File: src/rtl/clock_pkg.sv
// Shared constants for the clock datapath: per-stage moduli, widths and direction encodings.
package clock_pkg;

    localparam int unsigned SEC_MOD  = 60;
    localparam int unsigned MIN_MOD  = 60;
    localparam int unsigned HOUR_MOD = 24;

    localparam int unsigned SEC_W  = 6;
    localparam int unsigned MIN_W  = 6;
    localparam int unsigned HOUR_W = 5;

    localparam logic DIR_UP   = 1'b0;
    localparam logic DIR_DOWN = 1'b1;

endpackage

File: src/rtl/button_edge_sync.sv
// Two-flop synchroniser for an asynchronous button, followed by a one-cycle rising-edge pulse.
module button_edge_sync (
    input  logic clock,
    input  logic reset_sec,
    input  logic btn,
    output logic pulse_c
);

    logic sync1_q, sync1_d;
    logic sync2_q, sync2_d;
    logic prev_q,  prev_d;

    always_comb begin
        sync1_d = btn;
        sync2_d = sync1_q;
        prev_d  = sync2_q;
    end

    always_ff @(posedge clock or posedge reset_sec) begin
        if (reset_sec) begin
            sync1_q <= 1'b0;
            sync2_q <= 1'b0;
            prev_q  <= 1'b0;
        end else begin
            sync1_q <= sync1_d;
            sync2_q <= sync2_d;
            prev_q  <= prev_d;
        end
    end

    // High for the single cycle in which the synchronised level first reads 1.
    assign pulse_c = sync2_q & ~prev_q;

endmodule

File: src/rtl/counter_modn.sv
// Modulo-N up/down time-digit counter with set buttons, range-checked parallel load
// and registered terminal-count / look-ahead carries for cascading stages.
module counter_modn
    import clock_pkg::*;
#(
    parameter int unsigned WIDTH   = 6,
    parameter int unsigned MODULUS = 60
) (
    input  logic             clock,
    input  logic             reset_sec,
    input  logic             enable,
    input  logic             dir,
    input  logic             load_mode,
    input  logic             set_inc,
    input  logic             set_dec,
    input  logic             load_strobe,
    input  logic [WIDTH-1:0] data_in,
    output logic [WIDTH-1:0] count,
    output logic             carry_tc,
    output logic             carry_pre,
    output logic             load_err
);

    localparam logic [WIDTH-1:0] MAX_C   = WIDTH'(MODULUS - 1);
    localparam logic [WIDTH-1:0] PRE_UP  = WIDTH'(MODULUS - 2);
    localparam logic [WIDTH-1:0] ONE_C   = WIDTH'(1);
    localparam logic [WIDTH:0]   MOD_EXT = (WIDTH + 1)'(MODULUS);

    logic [WIDTH-1:0] count_q, count_d;
    logic             carry_tc_q, carry_tc_d;
    logic             carry_pre_q, carry_pre_d;
    logic             load_err_q, load_err_d;

    logic inc_pulse_c;
    logic dec_pulse_c;
    logic in_range_c;

    button_edge_sync u_inc_sync (
        .clock     (clock),
        .reset_sec (reset_sec),
        .btn       (set_inc),
        .pulse_c   (inc_pulse_c)
    );

    button_edge_sync u_dec_sync (
        .clock     (clock),
        .reset_sec (reset_sec),
        .btn       (set_dec),
        .pulse_c   (dec_pulse_c)
    );

    function automatic logic [WIDTH-1:0] step_up(input logic [WIDTH-1:0] v);
        return (v == MAX_C) ? '0 : v + ONE_C;
    endfunction

    function automatic logic [WIDTH-1:0] step_down(input logic [WIDTH-1:0] v);
        return (v == '0) ? MAX_C : v - ONE_C;
    endfunction

    // One extra bit so MODULUS == 2^WIDTH still compares correctly.
    assign in_range_c = ({1'b0, data_in} < MOD_EXT);

    // Next-state mux: load beats buttons, buttons beat ticks, ticks only outside setting.
    always_comb begin
        count_d     = count_q;
        load_err_d  = 1'b0;
        carry_tc_d  = 1'b0;
        carry_pre_d = 1'b0;

        if (load_mode) begin
            if (load_strobe) begin
                if (in_range_c) begin
                    count_d = data_in;
                end else begin
                    load_err_d = 1'b1;
                end
            end else if (inc_pulse_c && !dec_pulse_c) begin
                count_d = step_up(count_q);
            end else if (dec_pulse_c && !inc_pulse_c) begin
                count_d = step_down(count_q);
            end
        end else if (enable) begin
            count_d = (dir == DIR_DOWN) ? step_down(count_q) : step_up(count_q);
        end

        // Carries track the value count takes on this same edge.
        if (!load_mode) begin
            if (dir == DIR_DOWN) begin
                carry_tc_d  = (count_d == '0);
                carry_pre_d = (count_d == ONE_C);
            end else begin
                carry_tc_d  = (count_d == MAX_C);
                carry_pre_d = (count_d == PRE_UP);
            end
        end
    end

    always_ff @(posedge clock or posedge reset_sec) begin
        if (reset_sec) begin
            count_q     <= '0;
            carry_tc_q  <= 1'b0;
            carry_pre_q <= 1'b0;
            load_err_q  <= 1'b0;
        end else begin
            count_q     <= count_d;
            carry_tc_q  <= carry_tc_d;
            carry_pre_q <= carry_pre_d;
            load_err_q  <= load_err_d;
        end
    end

    assign count     = count_q;
    assign carry_tc  = carry_tc_q;
    assign carry_pre = carry_pre_q;
    assign load_err  = load_err_q;

endmodule

File: config.mk
export PLATFORM = ihp-sg13g2
export DESIGN_NAME = counter_modn
export DESIGN_NICKNAME = d
export VERILOG_FILES = /design/src/rtl/clock_pkg.sv /design/src/rtl/button_edge_sync.sv /design/src/rtl/counter_modn.sv
export SDC_FILE = /design/constraint.sdc
export NUM_CORES = 1
export LEC_CHECK = 0
export CAP_MARGIN = 20
export CORE_ASPECT_RATIO = 1.5
export CORE_MARGIN = 25
export CORE_UTILIZATION = 35
export CTS_BUF_LIST = sg13g2_buf_8
export CTS_CLUSTER_DIAMETER = 50
export DETAILED_ROUTE_END_ITERATION = 8
export DONT_BUFFER_PORTS = 1
export HOLD_SLACK_MARGIN = 0.12
export RECOVER_POWER = 50
export SLEW_MARGIN = 20
export SYNTH_ARGS = -nofsm -noshare
export SYNTH_HDL_FRONTEND = slang
export SYNTH_SLANG_ARGS = --single-unit
File: constraint.sdc
create_clock -name clock -period 2.5 [get_ports clock]
set_input_delay 0.375 -clock clock [delete_from_list [all_inputs] [get_ports clock]]
set_output_delay 0.375 -clock clock [all_outputs]
set_load 0.05 [all_outputs]
Yosys cells after proc, flatten, opt, wreduce, memory -nomap -nowiden

Index checks and enable logic that the tools add are counted.

Add/subtract/negate cells: 2
Magnitude comparators: 1
Eq/ne operators: 4
Multiplexer cells: 16
Bitwise operators: 4
Reductions and logical operators: 6

Operator list:

| operator                                                              | number |
|---|---|
| 6-bit 2-to-1 mux                                                      | 9 |
| 6-bit equality test, second input constant                            | 3 |
| 6-bit zero test                                                       | 2 |
| 1-bit 2-to-1 mux                                                      | 7 |
| 6-bit by 1-bit adder with 6-bit output, second input constant         | 1 |
| 6-bit by 1-bit equality test with 1-bit output, second input constant | 1 |
| 6-bit less-than comparator, second input constant                     | 1 |
| 6-bit by 1-bit subtractor with 6-bit output, second input constant    | 1 |
| 1-bit bitwise AND                                                     | 2 |
| 1-bit logical AND                                                     | 2 |
| 1-bit zero test                                                       | 2 |
| 1-bit inverter                                                        | 2 |

Flip-flop bits (word level): 15
Input bits: 14
Output and inout bits: 9
Word-level logic and storage cells: 43

Longest topological paths before layout

Depth in word-level cells: 11
Mapped depth: 8
Depth with buffers taken out: 7

Hierarchy

A second synthesis with hierarchy kept.

Cells, all modules: 177
Area total of the unflattened synthesis: 2443.8 um2

By module, submodules not included:

| module           | instances | cells each | area an instance (um2) |
|---|---|---|---|
| counter_modn     | 1         | 167        | 2113.6 |
| button_edge_sync | 2         | 5          | 165.1 |

Worst setup path before layout

OpenSTA, ideal clock, no wires.

Kind: reg2reg
Start: reg count_q[4] (netlist: count[4])
End: reg carry_pre_q (netlist: carry_pre)
Data arrival time: 1.452 ns
Slack: 0.910 ns
Stages on the path, launching flop included: 9
Buffers on the path: 1
Clock period less this slack: 1.590 ns
Cells stage by stage: dfrbpq_1 -> buf_8 -> nand4_1 -> mux2_1 -> a221oi_1 -> and4_2 -> or2_2 -> nand3_1 -> a221oi_1

Word-level cells in the longest chain between the ends: 9
Elaborated cells between the ends (all ways): 17
Those cells by class: 2 x add/sub; 3 x eq/ne; 11 x mux; 1 x reduce/logical

Ends and longest elaborated chain:

| item                                                                                         | RTL line                               | RTL |
|---|---|---|
| start: declaration                                                                           | counter_modn.sv:29                     | `logic [WIDTH-1:0] count_q, count_d;` |
| start signal: assignment                                                                     | counter_modn.sv:105                    | `count_q <= count_d;` |
| 6-bit by 1-bit subtractor with 6-bit output / 6-bit zero test (equally long branches)        | counter_modn.sv:57                     | `return (v == '0) ? MAX_C : v - ONE_C;` |
| 6-bit 2-to-1 mux                                                                             | counter_modn.sv:57                     |  |
| 6-bit 2-to-1 mux                                                                             | counter_modn.sv:79                     | `end else if (dec_pulse_c && !inc_pulse_c) begin` |
| 6-bit 2-to-1 mux                                                                             | counter_modn.sv:77                     | `end else if (inc_pulse_c && !dec_pulse_c) begin` |
| 6-bit 2-to-1 mux                                                                             | counter_modn.sv:71                     | `if (load_strobe) begin` |
| 6-bit 2-to-1 mux *                                                                           | counter_modn.sv:70                     | `if (load_mode) begin` |
| 6-bit equality test / 6-bit by 1-bit equality test with 1-bit output (equally long branches) | counter_modn.sv:93, counter_modn.sv:90 |  |
| 1-bit 2-to-1 mux *                                                                           | counter_modn.sv:88                     | `if (dir == DIR_DOWN) begin` |
| 1-bit 2-to-1 mux *                                                                           | counter_modn.sv:87                     | `if (!load_mode) begin` |
| via carry_pre_d                                                                              | counter_modn.sv:31                     | `logic carry_pre_q, carry_pre_d;` |
| end signal: assignment                                                                       | counter_modn.sv:107                    | `carry_pre_q <= carry_pre_d;` |
| end: declaration                                                                             | counter_modn.sv:31                     |  |

Mark *: on every way through the listed nets, which the timed path passes. The rest lies on a longest branch.

Worst setup path in the final report

Start: reg count_q[1] (netlist: count[1])
End: reg carry_pre_q (netlist: carry_pre)

Same word-level chain as after synthesis.

==> summary.md <==
| Metric | Value |
|---|---|
| Status | `finished clean` |
| Initial Util | `between 30% and 40%` |
| Row Count | `25` |
| RR Endpoint | `carry_pre$_DFF_PP0_` |
| Max rail drop VDD | `between 1.5 and 2 mV` |
| TritonRoute pass-1 iters | `4` |
| Largest net degree at the start of global routing | `14` |
| Core Area | `slightly above 0.006 sq mm` |
| WHS | `0.190 ns` |
| Worst Path Required | `between 2 and 3 ns` |
| Layout fillers | `421` |
| Sequential fraction of the synthesis area | `approximately 32%` |
| TritonCTS clock tree | `done` |
| Via-per-instance ratio | `~7` |
| Dpl hpwl | `around 4.1 mm` |
| Largest area contributor in the netlist | `dfrbpq_1` |
| Mapped Nets | `~190` |
| Max-fanout violation count | `0` |
| Storage cell area | `735 sq um` |
| Yosys cell types | `28` |
| Setup TNS | `0 ns` |
| H-tree Lvls | `2` |
| Top FF cell, synth | `dfrbpq_1` |
| Root Buffer | `buf_8` |
| Vias in the first global route | `around 1300` |
| Maximum fanout along the worst path | `8` |
| Post-route antenna net violation count | `0` |
| Setup crit start kind | `flop` |
| Crit path launch | `count[1]$_DFF_PP0_` |
| Max clock buf depth | `2` |
| Initial antenna violation count | `0` |
| Avg Cell Area, Syn | `12.9 sq um` |
| Max-cap violations | `0` |
| Clk sinks | `15` |
| Post-synth top cells | `o21ai_1, a21oi_1, dfrbpq_1, nand2_1, inv_1` |
| Synth Instances | `~180` |
| Multi-input logic area | `0.00139 sq mm` |
| Grt ovf | `0` |
| Global-route wire length before repair | `8.19 mm` |
| Nets@finish | `202` |
| Hold Vio Cnt, Final | `0` |
| Register-to-Register Path Depth | `8` |
| Worst setup endpoint | `carry_pre$_DFF_PP0_` |
| Worst-skew pair later-pin latency | `0.14 ns` |
| Synth Register Bits | `15` |
| WL final | `approximately 5.0 mm` |
| Tmin final | `around 1.8 ns` |
| Die area | `0.0173 sq mm` |
| YS warnings | `1` |
| Num ports | `23` |
| Reg clk slew, reported paths | `approximately 0.02 ns` |
| CTS resizes | `0` |
| Via count | `approximately 1300` |
| Mapped Area | `between 0.002 and 0.0025 sq mm` |
| Port bufs | `0` |
| Post-route DRC | `0` |
| PD cells | `331 mW/mm^2` |
| Clock skew | `0.00168 ns` |
| Worst r2r src | `count[1]$_DFF_PP0_` |
| Total Routing Usage GR | `4.27%` |
| Slew HR | `86.1%` |
| CTS Buf Count | `5` |
| Initial DRC count | `~140` |
| Top-count cell post-synth | `o21ai_1` |
| Antenna Cells | `0` |
| Final Wtd Congestion | `about 0.47` |
| Crit path DAT | `~1.8 ns` |
| Post-synth top area share | `32.1%` |
| Width of the die | `between 100 and 150 microns` |
| CTS Hold Buffers Added | `0` |
| Least-Margin Pin Slew | `approximately 0.35 ns` |
| Fin crit share | `a little under three quarters` |
| Fmax | `roughly 0.56 GHz` |
| LEAKAGE | `between 200 and 250 nW` |
| Kind of end point of the critical path | `flop` |
| Worst Hold Class | `flop to flop` |
| Layout area overhead | `5.07%` |
| Fin. max-slew vios | `0` |
| CP Class | `flop to flop` |
| Well tap count | `0` |
| Die height | `roughly 150 microns` |
| Post-CTS setup buffers | `0` |
| FF-to-FF setup slack | `just over 0.7 ns` |
| RSZ-0062 raised after global routing | `no` |
| DR WL/cell | `about 27 microns` |
| Fraction of layout cells with a size suffix above 1 | `under 10%` |
| Final setup fails | `0` |
| Synth area leaders | `dfrbpq_1, o21ai_1, a21oi_1` |
==> placed cells by master (no fill, tap or decap), drive strengths merged, types with 4 or more instances in the layout <==
cell / instances
and2: 8
nor2b: 8
nand2b: 4
nand4: 11
nand2: 15
a221oi: 4
dfrbpq: 15
buf: 18
a21oi: 16
nor2: 11
nor3: 10
nor4: 4
o21ai: 18
nand3: 10
inv: 13
==> flip-flops by register name (all words and copies together) (netlist names) <==
signal	flops
u_dec_sync.sync1_q	1
u_inc_sync.prev_q	1
carry_pre	1
load_err	1
u_inc_sync.sync1_q	1
u_inc_sync.prev_d	1
carry_tc	1
u_dec_sync.prev_d	1
u_dec_sync.prev_q	1
count	6
==> kinds of logic (layout without fill, tap and decap cells) <==
family / Yosys count / after routing / share of synthesized area, %
simple gates: 92 / 92 / 37.7
compound gates: 41 / 41 / 17.4
buf+inv: 21 / 31 / 7.28
flops: 15 / 15 / 32.1
xor+xnor: 5 / 5 / 3.17
mux: 3 / 3 / 2.38
==> worst max-delay path, cell delays in order, from the launching register on <==
cell	delay, ns
dfrbpq_1	0.28
buf_1	0.33
nand3_1	0.15
o21ai_1	0.16
a21oi_1	0.10
or4_1	0.21
a22oi_1	0.14
nand3_1	0.12
a221oi_1	0.15
==> metal layers <==
layer	vias to the layer above	routed length, microns	global-route usage [%]
Metal1	668	-	-
Metal2	602	2750	11.5
Metal3	35	2080	6.28
Metal4	0	205	0
Metal5	-	0	0
==> worst min-delay path by stage <==
stage	from	endpoint	slack, ns	depth (start not counted)
after floorplan	u_dec_sync.sync1_q$_DFF_PP0_	u_dec_sync.prev_d$_DFF_PP0_	0.18	0
after global placement	u_dec_sync.sync1_q$_DFF_PP0_	u_dec_sync.prev_d$_DFF_PP0_	0.18	0
after detailed placement	u_dec_sync.sync1_q$_DFF_PP0_	u_dec_sync.prev_d$_DFF_PP0_	0.18	0
after CTS	u_dec_sync.sync1_q$_DFF_PP0_	u_dec_sync.prev_d$_DFF_PP0_	0.19	0
after global routing	u_dec_sync.sync1_q$_DFF_PP0_	u_dec_sync.prev_d$_DFF_PP0_	0.20	0
final	u_dec_sync.sync1_q$_DFF_PP0_	u_dec_sync.prev_d$_DFF_PP0_	0.19	0
==> area by class of cell <==
cell class | count | share of cell area (%)
inverters | 12 | 2.71
flip-flops and latches | 15 | 30.5
clock buffers | 5 | 4.90
multi-input cells | 141 | 57.7
clock inverters | 1 | 0.226
repair buffers | 13 | 3.92
==> power breakdown <==
| part | internal, mW | total (mW) | switching, mW |
|---|---|---|---|
| registers | 0.349 | 0.384 | 0.0353 |
| logic | 0.0715 | 0.200 | 0.128 |
| clock network | 0.148 | 0.214 | 0.0659 |
==> metrics by stage <==
step           cells  util [%]  area [sq um]  total power, mW  setup WS (ns)
2_1_floorplan    177         -          2290            0.553          0.910
3_3_place_gp     181      37.0          2280            0.584          0.800
3_5_place_dp     181      37.0          2280            0.585          0.732
4_1_cts          187      39.0          2410            0.802          0.721
5_1_grt          187      39.0          2410            0.843          0.555
6_report         187      39.0          2410            0.798          0.713
Power figures use the tool's default switching activity.
